**config.mk**
```make
export PLATFORM = ihp-sg13g2
export DESIGN_NAME = nrs_gold_seq_gen
export DESIGN_NICKNAME = d
export VERILOG_FILES = /design/src/rtl/nrs_gold_seq_gen.sv
export SDC_FILE = /design/constraint.sdc
export NUM_CORES = 1
export LEC_CHECK = 0
export ABC_CLOCK_PERIOD_IN_PS = 2300
export BUFFER_PORTS_ARGS = -buffer_cell sg13g2_buf_4
export CAP_MARGIN = 20
export CORE_UTILIZATION = 55
export DETAILED_ROUTE_END_ITERATION = 8
export GPL_ROUTABILITY_DRIVEN = 1
export PLACE_DENSITY_LB_ADDON = 0.25
export SLEW_MARGIN = 20
export SYNTH_ARGS = -nofsm -noshare
export SYNTH_HDL_FRONTEND = slang
export SYNTH_SLANG_ARGS = --single-unit
```
**constraint.sdc**
```tcl
create_clock -name clk -period 2.3 [get_ports clk]
set_input_delay 0.46 -clock clk [delete_from_list [all_inputs] [get_ports clk]]
set_output_delay 0.46 -clock clk [all_outputs]
set_load 0.005 [all_outputs]
```
**src/rtl/nrs_gold_seq_gen.sv**
```systemverilog
// Length-31 Gold sequence generator for the NB-IoT NRS chain. Each run fast-forwards
// NC + skip_offset steps, then writes WIDTH_REG bits c(n) into the NRS bit register.
module nrs_gold_seq_gen #(
    parameter int unsigned WIDTH_REG = 16,
    parameter int unsigned LINES     = $clog2(WIDTH_REG),
    parameter int unsigned NC        = 1600,
    parameter int unsigned OFS_W     = 11
) (
    input  logic             clk,
    input  logic             rst,
    input  logic             start,
    input  logic [30:0]      c_init,
    input  logic [OFS_W-1:0] skip_offset,
    output logic             c_n,
    output logic             wr_en,
    output logic [LINES-1:0] wr_addr,
    output logic             busy,
    output logic             done
);

    // Sized so NC plus the largest skip_offset never wraps.
    localparam int unsigned CNT_W = $clog2(NC + (2 ** OFS_W));
    localparam logic [LINES-1:0] LAST_ADDR = LINES'(WIDTH_REG - 1);

    typedef enum logic [1:0] {
        IDLE,
        WARMUP,
        GEN,
        DONE
    } state_t;

    state_t             state;
    state_t             state_nxt;
    logic [30:0]        x1;
    logic [30:0]        x2;
    logic [CNT_W-1:0]   skip_cnt;
    logic [CNT_W-1:0]   load_cnt_c;
    logic [30:0]        x1_step_c;
    logic [30:0]        x2_step_c;

    assign load_cnt_c = CNT_W'(NC) + CNT_W'(skip_offset);
    assign x1_step_c  = {x1[3] ^ x1[0], x1[30:1]};
    assign x2_step_c  = {x2[3] ^ x2[2] ^ x2[1] ^ x2[0], x2[30:1]};

    // State register
    always_ff @(posedge clk or posedge rst) begin
        if (rst) begin
            state <= IDLE;
        end else begin
            state <= state_nxt;
        end
    end

    // Next-state logic
    always_comb begin
        state_nxt = state;
        case (state)
            IDLE: begin
                if (start) begin
                    state_nxt = (load_cnt_c == '0) ? GEN : WARMUP;
                end
            end
            WARMUP: begin
                if (skip_cnt == CNT_W'(1)) begin
                    state_nxt = GEN;
                end
            end
            GEN: begin
                if (wr_addr == LAST_ADDR) begin
                    state_nxt = DONE;
                end
            end
            DONE:    state_nxt = IDLE;
            default: state_nxt = IDLE;
        endcase
    end

    // LFSRs, warm-up counter and write address
    always_ff @(posedge clk or posedge rst) begin
        if (rst) begin
            x1       <= '0;
            x2       <= '0;
            skip_cnt <= '0;
            wr_addr  <= '0;
        end else begin
            case (state)
                IDLE: begin
                    wr_addr <= '0;
                    if (start) begin
                        x1       <= 31'd1;
                        x2       <= c_init;
                        skip_cnt <= load_cnt_c;
                    end
                end
                WARMUP: begin
                    x1       <= x1_step_c;
                    x2       <= x2_step_c;
                    skip_cnt <= skip_cnt - CNT_W'(1);
                end
                GEN: begin
                    x1      <= x1_step_c;
                    x2      <= x2_step_c;
                    wr_addr <= (wr_addr == LAST_ADDR) ? '0 : wr_addr + LINES'(1);
                end
                default: begin
                    wr_addr <= '0;
                end
            endcase
        end
    end

    // Strobes decode straight from the state register
    assign wr_en = (state == GEN);
    assign c_n   = wr_en & (x1[0] ^ x2[0]);
    assign busy  = (state == WARMUP) || (state == GEN);
    assign done  = (state == DONE);

endmodule

```
**ihp-sg13g2_excerpts/config.mk**
```make
# From ihp-sg13g2/config.mk (excerpt)
# A value set with ?= is a default, which the design's own settings replace.
export DONT_USE_CELLS += \
sg13g2_lgcp_1 \
sg13g2_sighold \
sg13g2_slgcp_1 \
sg13g2_dfrbp_2
export CORE_MARGIN ?= 17.5
export PLACE_DENSITY ?= 0.65
export MIN_ROUTING_LAYER    ?= Metal2
export MAX_ROUTING_LAYER    ?= Metal5
```
**ihp-sg13g2_excerpts/tech.lef**
```lef
# From ihp-sg13g2/lef/sg13g2_tech.lef (excerpt)
LAYER Metal1
  TYPE ROUTING ;
  DIRECTION HORIZONTAL ;
  PITCH 0.42 ;
  WIDTH 0.16 ;
END Metal1
LAYER Metal2
  TYPE ROUTING ;
  DIRECTION VERTICAL ;
  PITCH 0.48 ;
  WIDTH 0.20 ;
END Metal2
LAYER Metal3
  TYPE ROUTING ;
  DIRECTION HORIZONTAL ;
  PITCH 0.42 ;
  WIDTH 0.20 ;
END Metal3
LAYER Metal4
  TYPE ROUTING ;
  DIRECTION VERTICAL ;
  PITCH 0.48 ;
  WIDTH 0.20 ;
END Metal4
LAYER Metal5
  TYPE ROUTING ;
  DIRECTION HORIZONTAL ;
  PITCH 0.42 ;
  WIDTH 0.20 ;
END Metal5
# From ihp-sg13g2/lef/sg13g2_stdcell.lef (excerpt)
SITE CoreSite
  CLASS CORE ;
  SIZE 0.48 BY 3.78 ;
END CoreSite
```
**ihp-sg13g2_excerpts/setRC.tcl**
```tcl
# From ihp-sg13g2/setRC.tcl (excerpt)
# kohm/um and pF/um, for estimates until the routed wires are extracted.
set_layer_rc -layer Metal2 -resistance 2.53519E-03 -capacitance 1.69121E-04
set_layer_rc -layer Metal3 -resistance 1.54329E-03 -capacitance 1.82832E-04
set_layer_rc -layer Metal4 -resistance 6.31424E-04 -capacitance 1.66454E-04
set_layer_rc -layer Metal5 -resistance 6.84051E-04 -capacitance 8.57431E-05
set_wire_rc -signal -resistance 2.07259E-03 -capacitance 1.73072E-04
set_wire_rc -clock -resistance 2.48603E-03 -capacitance 1.44812E-04
```
**ihp-sg13g2_excerpts/cells.lib**
```liberty
/* Excerpt of the cell library that the flow read, with its values unchanged. Cells: for some kinds
   of gate, the type with the most instances after synthesis of run 1. It also covers part of the
   worst setup path after synthesis of run 1. Delay tables are given for some arcs of that path, cut
   to the rows and columns near its slews and loads. Where several tables fit an arc's edges, the
   slowest sets its delay; tables that set no delay on this path are left out. The other tables are
   samples, cut to their first index points. Other cells, attributes and tables are omitted. */
/* ihp-sg13g2/lib/sg13g2_stdcell_typ_1p20V_25C.lib */
library (sg13g2_stdcell_typ_1p20V_25C) {
  delay_model : table_lookup;
  capacitive_load_unit (1,pf);
  leakage_power_unit : "1pW";
  time_unit : "1ns";
  voltage_unit : "1V";
  nom_temperature : 25;
  nom_voltage : 1.2;
  operating_conditions (sg13g2_stdcell_typ_1p20V_25C) {
    process : 1;
    temperature : 25;
    voltage : 1.2;
  }
  power_lut_template (POWER_7x7ds1) {
    variable_1 : input_transition_time;
    variable_2 : total_output_net_capacitance;
  }
  lu_table_template (TIMING_DELAY_7x7ds1) {
    variable_1 : input_net_transition;
    variable_2 : total_output_net_capacitance;
  }
  power_lut_template (passive_POWER_7x1ds1) {
    variable_1 : input_transition_time;
  }
  cell (sg13g2_buf_1) {
    area : 7.2576;
    pin (X) {
      direction : "output";
      function : "A";
      max_capacitance : 0.3;
      timing () {
        related_pin : "A";
        timing_sense : positive_unate;
        timing_type : combinational;
        cell_fall (TIMING_DELAY_7x7ds1) {
          index_1 ("0.0186, 0.0966");
          index_2 ("0.001, 0.0234, 0.039, 0.0648");
          values ( \
            "0.0526983, 0.107891, 0.142774, 0.200168", \
            "0.0854813, 0.142136, 0.177085, 0.234525" \
          );
        }
      }
    }
    pin (A) {
      direction : "input";
      capacitance : 0.00226339;
      rise_capacitance : 0.00229273;
      fall_capacitance : 0.00223405;
    }
  }
  cell (sg13g2_buf_16) {
    area : 45.36;
    pin (X) {
      direction : "output";
      function : "A";
      max_capacitance : 4.8;
      timing () {
        related_pin : "A";
        timing_sense : positive_unate;
        timing_type : combinational;
        cell_rise (TIMING_DELAY_7x7ds1) {
          index_1 ("0.0186, 0.0966, 0.174");
          index_2 ("0.001, 0.3744, 0.624");
          values ( \
            "0.0559696, 0.129942, 0.174003", \
            "0.09361, 0.168776, 0.212744", \
            "0.118026, 0.195208, 0.238981" \
          );
        }
      }
    }
    pin (A) {
      direction : "input";
      capacitance : 0.0170499;
      rise_capacitance : 0.0173358;
      fall_capacitance : 0.016764;
    }
  }
  cell (sg13g2_buf_8) {
    area : 23.5872;
    pin (X) {
      direction : "output";
      function : "A";
      max_capacitance : 2.4;
      timing () {
        related_pin : "A";
        timing_sense : positive_unate;
        timing_type : combinational;
        cell_rise (TIMING_DELAY_7x7ds1) {
          index_1 ("0.0966, 0.174");
          index_2 ("0.001, 0.1872, 0.312");
          values ( \
            "0.0936785, 0.167695, 0.211413", \
            "0.118276, 0.194256, 0.23788" \
          );
        }
      }
    }
    pin (A) {
      direction : "input";
      capacitance : 0.00856578;
      rise_capacitance : 0.00870885;
      fall_capacitance : 0.00842272;
    }
  }
  cell (sg13g2_dfrbpq_1) {
    area : 48.9888;
    cell_leakage_power : 510.516;
    pin (Q) {
      direction : "output";
      function : "IQ";
      max_capacitance : 0.3;
    }
    pin (CLK) {
      direction : "input";
      capacitance : 0.00276968;
      rise_capacitance : 0.00296935;
      fall_capacitance : 0.00253673;
      internal_power () {
        rise_power (passive_POWER_7x1ds1) {
          index_1 ("0.0186, 0.0966, 0.174");
          values ( \
            "0.0110468, 0.0106605, 0.0106869" \
          );
        }
      }
    }
    pin (D) {
      direction : "input";
      capacitance : 0.00141962;
      rise_capacitance : 0.00140953;
      fall_capacitance : 0.00142972;
    }
    pin (RESET_B) {
      direction : "input";
      capacitance : 0.00508666;
      rise_capacitance : 0.00509659;
      fall_capacitance : 0.00507838;
    }
    ff (IQ,IQN) {
      clear : "RESET_B'";
      clocked_on : "CLK";
      next_state : "D";
    }
  }
  cell (sg13g2_inv_1) {
    area : 5.4432;
    cell_leakage_power : 63.0032;
    pin (Y) {
      direction : "output";
      function : "!(A)";
      max_capacitance : 0.3;
    }
    pin (A) {
      direction : "input";
      capacitance : 0.00286745;
      rise_capacitance : 0.0029192;
      fall_capacitance : 0.00281571;
    }
  }
  cell (sg13g2_mux2_1) {
    area : 18.144;
    cell_leakage_power : 246.339;
    pin (X) {
      direction : "output";
      function : "(!S*A0)+(S*A1)";
      max_capacitance : 0.3;
      timing () {
        related_pin : "S";
        timing_sense : negative_unate;
        timing_type : combinational;
        when : "(A0 * !A1)";
        cell_fall (TIMING_DELAY_7x7ds1) {
          index_1 ("0.0186, 0.0966");
          index_2 ("0.001, 0.0234, 0.039");
          values ( \
            "0.138607, 0.204684, 0.240811", \
            "0.171992, 0.237997, 0.274246" \
          );
        }
      }
      internal_power () {
        related_pin : "S";
        rise_power (POWER_7x7ds1) {
          index_1 ("0.0186, 0.0966, 0.174");
          index_2 ("0.001, 0.0234, 0.039");
          values ( \
            "0.00907677, 0.00945737, 0.00948487", \
            "0.00898543, 0.00934673, 0.00940513", \
            "0.00895423, 0.00924473, 0.00930633" \
          );
        }
      }
    }
    pin (A0) {
      direction : "input";
      capacitance : 0.00278055;
      rise_capacitance : 0.00282301;
      fall_capacitance : 0.00273808;
    }
    pin (A1) {
      direction : "input";
      capacitance : 0.00288461;
      rise_capacitance : 0.0029269;
      fall_capacitance : 0.00284232;
    }
    pin (S) {
      direction : "input";
      capacitance : 0.00505031;
      rise_capacitance : 0.00509659;
      fall_capacitance : 0.00500403;
    }
  }
  cell (sg13g2_o21ai_1) {
    area : 9.072;
    pin (Y) {
      direction : "output";
      function : "!((A1+A2)*B1)";
      max_capacitance : 0.3;
      timing () {
        related_pin : "A1";
        timing_sense : negative_unate;
        timing_type : combinational;
        cell_rise (TIMING_DELAY_7x7ds1) {
          index_1 ("0.0186, 0.0966, 0.174");
          index_2 ("0.001, 0.0234");
          values ( \
            "0.0668415, 0.223627", \
            "0.0953483, 0.256032", \
            "0.113884, 0.283765" \
          );
        }
      }
    }
    pin (A1) {
      direction : "input";
      capacitance : 0.00337155;
      rise_capacitance : 0.00346418;
      fall_capacitance : 0.00327892;
    }
    pin (A2) {
      direction : "input";
      capacitance : 0.0033406;
      rise_capacitance : 0.00352754;
      fall_capacitance : 0.00315366;
    }
    pin (B1) {
      direction : "input";
      capacitance : 0.00320963;
      rise_capacitance : 0.00329962;
      fall_capacitance : 0.00311964;
    }
  }
}
```
Yosys cells after proc, flatten, opt, wreduce, memory -nomap -nowiden
Cells that the tools add are included.

Word-level logic and storage cells: 44. Input port bits: 45. Memory bits (writable): 0. Bits in latches: 0. Memories: 0. Bits in read-only memories: 0. Flip-flop bits (word level): 80. Output and inout bits: 8.

$add $sub $neg: 3. Order comparisons: 0. Bitwise gates (word level): 6. Multiplexer cells: 13. Shift-type cells: 0. Multiply operators: 0. Reductions and logical operators: 9. Equality and inequality tests: 8. Divide/modulo/power cells: 0.

Operators with widths (number): $pmux 31 s2 (2); $mux 31 (2); $pmux 12 s2 (1); $add 11x11->12 const A (1); $eq 12x1->1 const B (1); $logic_not 12->1 (1); $mux 12 (1); $sub 12x1->12 const B (1); $mux 2 (4); $pmux 2 s4 (1); $pmux 4 s2 (1); $xor 1x1->1 (5); $add 4x1->4 const B (1); $eq 2x2->1 const B (2); $eq 4x4->1 const B (1); $mux 4 (1); $ne 2x2->1 const B (2); $reduce_and 2->1 (2); $reduce_bool 2->1 (2); $reduce_and 3->1 (1); $eq 2x1->1 const B (1); $logic_not 2->1 (1); $ne 2x1->1 const B (1); $reduce_or 2->1 (1); other kinds (2) (2).

Logic depth before layout (Yosys ltp)
Gate-level depths: netlist of run 1.

Depth after elaboration: 5. Depth in mapped cells: 8. Gate-level depth less buffers: 4.

Least setup slack after synthesis of run 1
OpenSTA, ideal clock, no wires.

Kind: input port to flip-flop. Start: input port start. End: register x2[30]. Arrival: 1082 ps. Cell stages on the path: 5. Required time: 2178 ps. Library setup time: 122 ps. Path buffers: 3. Setup slack: 1096 ps. Cells stage by stage: buf_1 -> o21ai_1 -> buf_8 -> buf_16 -> mux2_1.

Word-level cells in the longest chain between the ends: 2.

Ends and longest elaborated chain: start, declared (line 11) `input logic start,`; $ne 2x2->1 (no source line); $reduce_and 2->1 (no source line); end signal, assigned (line 91) `x2 <= c_init;`; end signal, assigned (line 97) `x2 <= x2_step_c;`; end signal, assigned (line 102) `x2 <= x2_step_c;`; end, declared (line 35) `logic [30:0] x2;`.

Every way passes these cells. A chain may end at the register's enable or synchronous reset.

Final worst setup path of run 1
Start: register state[1]. End: output port busy.

Word-level cells in the longest chain between the ends: 2. Elaborated cells on any way between the ends: 3. Classes of those cells: eq/ne: 2; reduce/logical: 1.

Ends and longest elaborated chain: start, declared (line 32) `state_t state;`; start signal, assigned (line 50) `state <= state_nxt;`; $eq 2x1->1 or $eq 2x2->1 (tied branches) (line 115) `assign busy = (state == WARMUP) || (state == GEN);`; $logic_or 1x1->1 (*) (line 115); end, declared (line 17) `output logic busy,`.

Every way passes the cells marked *; elsewhere a longest branch is shown, timed or not.

The excerpt's cells in the synthesized netlist of run 1
Instances and area: dfrbpq_1 (number 80, area of all instances 3919.1 um^2); mux2_1 (number 62, area of all instances 1124.9 um^2); inv_1 (number 45, area of all instances 244.9 um^2); o21ai_1 (number 18, area of all instances 163.3 um^2); buf_8 (number 4, area of all instances 94.3 um^2); buf_1 (number 4, area of all instances 29.0 um^2); buf_16 (number 3, area of all instances 136.1 um^2); other types (26) (number 145, area of all instances 1495.4 um^2); all cells (number 361, area of all instances 7207.2 um^2).

Cell delays on the worst setup path before layout of run 1
OpenSTA, ideal clock, no wires.

Kind: input port to flip-flop. Arrival at the input port: 0.4600 ns.

Arc by arc: buf_1 (timing arc A to X, transitions fall to fall, input slew 0.0000 ns, load 0.0265 pF, arc delay 0.1066 ns); o21ai_1 (timing arc A1 to Y, transitions fall to rise, input slew 0.0889 ns, load 0.0087 pF, arc delay 0.1477 ns); buf_8 (timing arc A to X, transitions rise to rise, input slew 0.1251 ns, load 0.0883 pF, arc delay 0.1378 ns); buf_16 (timing arc A to X, transitions rise to rise, input slew 0.0600 ns, load 0.0510 pF, arc delay 0.0859 ns); mux2_1 (timing arc S to X, transitions rise to fall, input slew 0.0284 ns, load 0.0014 pF, arc delay 0.1441 ns).

Arrival: 1.0821 ns. Required time: 2.1782 ns. Setup slack: 1.0961 ns.

==> results of run 1 <==
==> metal layers <==
metal	wire, um	part of all wire, %	GRT usage [%]
Metal3	4830	41	11.1
Metal5	0	0	0
Metal2	6610	57	20.2
Metal4	253	2.2	0.206
==> cell families (layout without fill, tap and decap cells) <==
logic type | after synthesis | after routing | share of synthesized area (%)
simple gates | 68 | 68 | 8.99
flops | 80 | 80 | 54.4
mux | 62 | 62 | 15.6
xor+xnor | 8 | 8 | 1.61
buf+inv | 67 | 153 | 8.46
compound gates | 76 | 76 | 11.0
==> worst paths after layout <==
| check | cells past startpoint | endpoint | slack, ns | start |
|---|---|---|---|---|
| min reg2reg | 2 | x1[0] | 0.29 | x1[1] |
| max | 4 | busy | 0.65 | state[1] |
| min in group asynchronous | 3 | x2[29] | 0.49 | rst |
| max in group asynchronous | 5 | x2[11] | 1.39 | rst |
| max reg2reg | 5 | x2[12] | 0.74 | state[0] |
| min | 2 | x1[0] | 0.29 | x1[1] |
==> registers in the layout, indices dropped and copies added, names as in the netlist <==
signal    cells
x1           31
wr_addr       4
state         2
skip_cnt     12
x2           31
==> through the flow <==
stage / instance area (sq um) / std cells / hold WS [ns] / util, % / power [uW]
2_1_floorplan: 7210 / 361 / 0.264 / - / 2020
3_3_place_gp: 7890 / 430 / 0.272 / 63.2 / 2080
3_5_place_dp: 7890 / 430 / 0.289 / 63.2 / 2090
4_1_cts: 8280 / 447 / 0.285 / 66.4 / 2940
5_1_grt: 8280 / 447 / 0.301 / 66.4 / 3010
6_report: 8280 / 447 / 0.287 / 66.4 / 2930
==> layout make-up <==
class	count	area, sq um	share of cell area (%)
sequential	80	3920	47.3
multi-input combinational	214	2680	32.4
timing repair buffer	91	1040	12.6
clock buffer	17	392	4.73
inverter	45	245	2.96
==> report_power, final <==
group / total (uW) / switching [uW] / internal [uW]
sequential: 1950 / 29.3 / 1920
clock: 861 / 337 / 524
combinational: 121 / 58.5 / 62.1
==> cell usage after synthesis <==
cell      instances
a21oi_1          13
nor3_2            1
buf_1             4
o21ai_1          18
or2_1             6
buf_16            3
or3_1             1
nand3b_1          1
and4_1            1
dfrbpq_1         80
nand2b_1          4
nand3_1           7
a21o_1            3
nand2b_2          1
nor2b_1           4
inv_1            45
a221oi_1          4
and3_1            4
nor4_1            1
mux2_1           62
xor2_1            3
nand2_1          13
buf_4             1
a22oi_1          38
and2_1            3
nor2_1            7
xnor2_1           5
nor4_2            1
buf_8             4
nor3_1            8
or4_1             1
nand4_1           4
buf_2            10
==> cell usage in the layout (no fill, tap or decap) <==
cell | synthesis | routed
or2_1 | 6 | 6
buf_1 | 4 | 36
nor3_2 | 1 | 1
or4_1 | 1 | 1
buf_4 | 1 | 53
buf_8 | 4 | 16
a21o_1 | 3 | 3
xor2_1 | 3 | 3
nor2_1 | 7 | 7
a221oi_1 | 4 | 4
or3_1 | 1 | 1
o21ai_1 | 18 | 18
nand2b_1 | 4 | 4
nand3_1 | 7 | 7
a22oi_1 | 38 | 38
and4_1 | 1 | 1
and2_1 | 3 | 3
a21oi_1 | 13 | 13
nand2b_2 | 1 | 1
nand3b_1 | 1 | 1
dfrbpq_1 | 80 | 80
nor4_2 | 1 | 1
buf_2 | 10 | 3
nor4_1 | 1 | 1
inv_1 | 45 | 45
and3_1 | 4 | 4
mux2_1 | 62 | 62
nor2b_1 | 4 | 4
nand2_1 | 13 | 13
nor3_1 | 8 | 8
nand4_1 | 4 | 4
xnor2_1 | 5 | 5
==> worst min-delay path, cell delays in order, from the launching register on <==
cell	delay [ns]
dfrbpq_1	0.18
inv_1	0.03
a22oi_1	0.04
==> reports/summary.txt, run 1 <==
TritonCTS clock tree = built
Remaining Overflow, GRT = 0
Endpoint class of the critical path = primary output
Routed wire per std cell = 26.2 um
H-tree depth = 4
Crit-path leading delay family = simple AND/OR/NAND/NOR gates
Crit Path Category = register to primary output
Yosys top cell by area = dfrbpq_1
Die area = 22300 sq um
Vias = 2804
Yosys warning total = 1
I/O Buffers = 52
Clock-pin slew on the worst setup and hold paths = 0.03 ns
Status = finished, violations left
Rows = 29
Pwr/cell area = 354 nW/um^2
CP bufs+invs = 2
Setup TNS = 0 ns
Synth Cell Area = 7210 sq um
Clock Path Buffers = 2
Fmax = 606 MHz
Antenna Cells = 0
CP required = 1.84 ns
Fin crit period = 1.65 ns
Failing checks = fanout limit
Critical Path Source Type = register
CP Max Fanout = 8
Hold-fix buffers at CTS = 0
GRT Util Overall = 7.61%
Final hold viol count = 0
Clock Sinks = 80
Initial antenna violation count = 0
Inserted Clock Buffers = 17
Gp weighted congestion = 0.488
Largest cells by area after synthesis = dfrbpq_1 (54%), mux2_1 (16%), a22oi_1 (5.7%)
Max_cap viols = 0
Crit-path max cell delay = 0.21 ns
Starting Density = 57.8%
Worst vdd ir = 0.00592 V
ANT nets after route = 0
Setup Viol. Count Final = 0
Worst Skew = 0.00350 ns
Drt first-iter violations = 173
Pins Over Slew Limit = 0
Syn Area/Cell = 20.0 sq um
Area Growth Syn to Fin = 14.9%
CORE AREA = 12500 sq um
Die width = 149 um
Post-CTS Setup Bufs = 0
Fraction of layout cells with a size suffix above 1 = 16.8%
# resized after CTS = 0
Least-Margin Pin Slew = 0.422 ns
DRT Pass-1 Iters = 4
Vias per cell = 6.27
Slew HR = 83.2%
Wirelength, routed = 11.7 mm
Unique cell type count in the Yosys netlist = 33
Pre-CTS setup slack = 0.681 ns
Vias in the first global route = 3027
Leakage power = 0.320 uW
Final worst slack = 0.651 ns
I/O pin total = 53
RSZ-0062 raised after global routing = no
Slowest-stage cell, CP = nand2_1
Max-fanout violation count = 1
Final worst-path cycle share = 71.7%
Largest net degree at the start of global routing = 17
Drt drc = 0
Synthesized instance count = 361
N_taps = 0
Final HPWL DP = 9.05 mm
Synth Net Count = 406
Number of fill cells in the layout = 575
Root buf cell = buf_4
Count of state elements after synthesis = 80
Worst endpoint data arrival time = 1.19 ns
Die Span Y = 149 um
Min-delay worst type = register to register
Critical Path, Cell by Cell = buf_1, nand2b_1, nand2_1, buf_4
Nets = 494
Wire length of the first global-routing pass = 19.1 mm
Top cell type's share of synthesized area = 54.4%
Clock latency on the worst-skew pair = 0.33 ns
Seq/Total Area, Yosys = 54.4%
Note: power is estimated with default switching activity, not from simulation.
==> inputs of run 2 (changes only) <==
Settings changed: ABC_AREA from default to 1, ABC_CLOCK_PERIOD_IN_PS 2300 to 1580.
Clock period 2.3 ns to 1.58 ns, I/O delays scaled along.
==> run 2 against run 1 <==
  * The run still ends with fanout limit unresolved
  * Combinational power rose to 19 times the previous value
  * Global-route usage decreased by 0.15 points
  * Design area increased by 2.3%
  * Synthesized area fell by 0.48%
  * Non-clock buffer count grew 14
  * Sequential power rose by 100%
  * Setup slack worse by 0.48 ns
  * Clock-buffer cell count unchanged
  * Critical path type unchanged
==> reports/summary.txt, run 2 <==
Final cell count without fillers = 576 (was 447)
Clock Path Buffers = 2 (unchanged)
Die width = 149 um (about the same)
Final worst-path cycle share = 89.0%
Top cell type's share of synthesized area = 54.6% (was 54.4%)
Int Pwr = 5350 uW (was 2500 uW)
Slew HR = 87.8% (was 83.2%)
Synthesized instance count = 476 (was 361)
Switching power = 2110 uW (was 425 uW)
Max-fanout violation count = 1 (unchanged)
CP required = 1.26 ns (was 1.84 ns)
Dpl cells = 558 (was 430)
Top-count cell post-synth = nand2_1 (was dfrbpq_1)
Rows = 29 (unchanged)
Crit Path Category = register to primary output (unchanged)
Setup TNS = 0 ns (unchanged)
Yosys top cell by area = dfrbpq_1 (unchanged)
Inserted Clock Buffers = 17 (unchanged)
Drt first-iter violations = 156 (was 173)
Clock-pin slew on the worst setup and hold paths = 0.03 ns (about the same)
Fmax = 711 MHz
Vias per cell = 5.69 (was 6.27)
Endpoint class of the critical path = primary output (unchanged)
Setup Viol. Count Final = 0 (unchanged)
Post-CTS Setup Bufs = 0 (unchanged)
RSZ-0062 raised after global routing = no (unchanged)
Vias = 3275 (was 2804)
Crit-path max cell delay = 0.29 ns (was 0.21 ns)
Final hold viol count = 0 (unchanged)
# resized after CTS = 0 (unchanged)
CP Max Fanout = 8 (unchanged)
Max_cap viols = 0 (unchanged)
I/O pin total = 53 (unchanged)
Largest cells by area after synthesis = dfrbpq_1 (55%), o21ai_1 (14%), nand2_1 (13%) (was dfrbpq_1 (54%), mux2_1 (16%), a22oi_1 (5.7%))
TritonCTS clock tree = built (unchanged)
Pins Over Slew Limit = 0 (unchanged)
N_taps = 0 (unchanged)
Worst vdd ir = 0.0112 V (was 0.00592 V)
Drt drc = 0 (unchanged)
Die Span Y = 149 um (about the same)
Slowest-stage cell, CP = dfrbpq_1 (was nand2_1)
Worst endpoint data arrival time = 1.09 ns (was 1.19 ns)
Unique cell type count in the Yosys netlist = 26 (was 33)
Routed wire per std cell = 20.4 um (was 26.2 um)
Seq pwr share = 52.7% (was 66.5%)
Count of state elements after synthesis = 80 (unchanged)
ANT nets after route = 0 (unchanged)
Seq/Total Area, Yosys = 54.6% (was 54.4%)
Area of the multi-input gates = 2580 sq um (was 2680 sq um)
Hold-fix buffers at CTS = 0 (unchanged)
Synth Net Count = 521 (was 406)
Leading cell type in the layout, fill and taps excluded = nand2_1 (was dfrbpq_1)
Clock latency on the worst-skew pair = 0.33 ns (about the same)
Leakage power = 0.305 uW (was 0.320 uW)
Nets = 623 (was 494)
Synth Cell Area = 7170 sq um (was 7210 sq um)
Predominant post-synthesis flop cell = dfrbpq_1 (unchanged)
Min-delay worst type = primary input to register (was register to register)
Final HPWL DP = 9.11 mm (was 9.05 mm)
Clock Sinks = 80 (unchanged)
Die area = 22300 sq um (about the same)
Antenna Cells = 0 (unchanged)
Most frequent CP cell = nor2_2
Yosys warning total = 1 (unchanged)
Number of fill cells in the layout = 610 (was 575)
Pwr/cell area = 880 nW/um^2 (was 354 nW/um^2)
DRT Pass-1 Iters = 4 (unchanged)
Status = finished, violations left (unchanged)
Seq. cell area = 3920 sq um (unchanged)
Least-Margin Pin Slew = 0.307 ns (was 0.422 ns)
Top Registers = x1 x31, x2 x31, skip_cnt x12 (unchanged)
Area Growth Syn to Fin = 18.1% (was 14.9%)
Clock power share = 16.9% (was 29.4%)
Worst Skew = 0.00295 ns (was 0.00350 ns)
Critical Path, Cell by Cell = inv_1, nor2_2, nor2_2, inv_2, buf_4 (was buf_1, nand2b_1, nand2_1, buf_4)
Commonest cells in the netlist = nand2_1 (124), o21ai_1 (108), dfrbpq_1 (80) (was dfrbpq_1 (80), mux2_1 (62), inv_1 (45))
CP bufs+invs = 3 (was 2)
Root buf cell = buf_4 (unchanged)
Wirelength, routed = 11.7 mm (about the same)
Switch share = 28.3% (was 14.5%)
Commonest non-fill, non-tap cells in the layout = nand2_1 (124), o21ai_1 (108), dfrbpq_1 (80) (was dfrbpq_1 (80), mux2_1 (62), buf_4 (53))
Fin crit period = 1.41 ns
Wire length of the first global-routing pass = 19.1 mm (about the same)
Remaining Overflow, GRT = 0 (unchanged)
Vias in the first global route = 3294 (was 3027)
Largest net degree at the start of global routing = 17 (unchanged)
CORE AREA = 12500 sq um (unchanged)
Starting Density = 57.5% (was 57.8%)
I/O Buffers = 52 (unchanged)
GRT Util Overall = 7.46% (was 7.61%)
Syn Area/Cell = 15.1 sq um (was 20.0 sq um)
Initial antenna violation count = 0 (unchanged)
Failing checks = fanout limit (unchanged)
Gp weighted congestion = 0.453 (was 0.488)
H-tree depth = 4 (unchanged)
Fraction of layout cells with a size suffix above 1 = 16.1% (was 16.8%)
Crit-path leading delay family = flip-flops (was simple AND/OR/NAND/NOR gates)
Critical Path Source Type = register (unchanged)
Combinational share of power = 30.4% (was 4.1%)
-- run 2: cells by family after synthesis --
group / after synthesis / synth area share, %
flip-flops: 80 / 54.6
AND/OR/NAND/NOR: 170 / 18.3
AO/OA/AOI/OAI: 129 / 16.5
buffers and inverters: 91 / 9.36
XOR/XNOR: 6 / 1.21
-- run 2: worst paths after layout --
check                          startpoint     endpoint  slack (ns)  cells past startpoint
min reg2reg                        x1[29]       x1[28]        0.29                      2
max                              state[0]         busy        0.17                      5
min                        skip_offset[2]  skip_cnt[2]        0.21                      3
min in group asynchronous             rst       x1[11]        0.34                      3
max reg2reg                      state[0]        x2[6]        0.18                      9
max in group asynchronous             rst       x1[30]        0.90                      4
-- run 2: final cells by class --
class	instances	area share [%]
timing repair buffer	105	14.0
clock buffer	17	4.63
multi-input combinational	305	30.5
sequential	80	46.3
inverter	69	4.60
-- run 2: per-stage QoR --
step	power (uW)	utilization, %	hold WS (ns)	area, sq um	worst slack [ns]
final	7460	67.9	0.207	8470	0.174
after global routing	7930	67.9	0.188	8470	0.0408
after CTS	7480	67.9	0.200	8460	0.0810
after detailed placement	6210	64.7	0.278	8070	0.210
after global placement	6130	64.7	0.273	8070	0.284
after floorplan	5640	-	0.267	7180	0.360
-- run 2: power by group through the flow --
stage	clock network, uW	registers [uW]	logic, uW
after floorplan	0	3890	1750
after global placement	0	3940	2190
after detailed placement	0	3960	2250
after CTS	1280	3930	2260
after global routing	1370	3980	2580
final	1260	3930	2270
-- run 2: worst min-delay path, cell delays in order --
cell	delay (ns)
buf_4	0.06
nor2_1	0.06
o21ai_1	0.07
-- run 2: metal layers --
layer   wire length (um)  GRT usage (%)  up-vias
Metal1                 -              -     1792
Metal2              6630           19.5     1438
Metal3              4890           11.3       45
Metal4               217              0        0
Metal5                 0              0        -
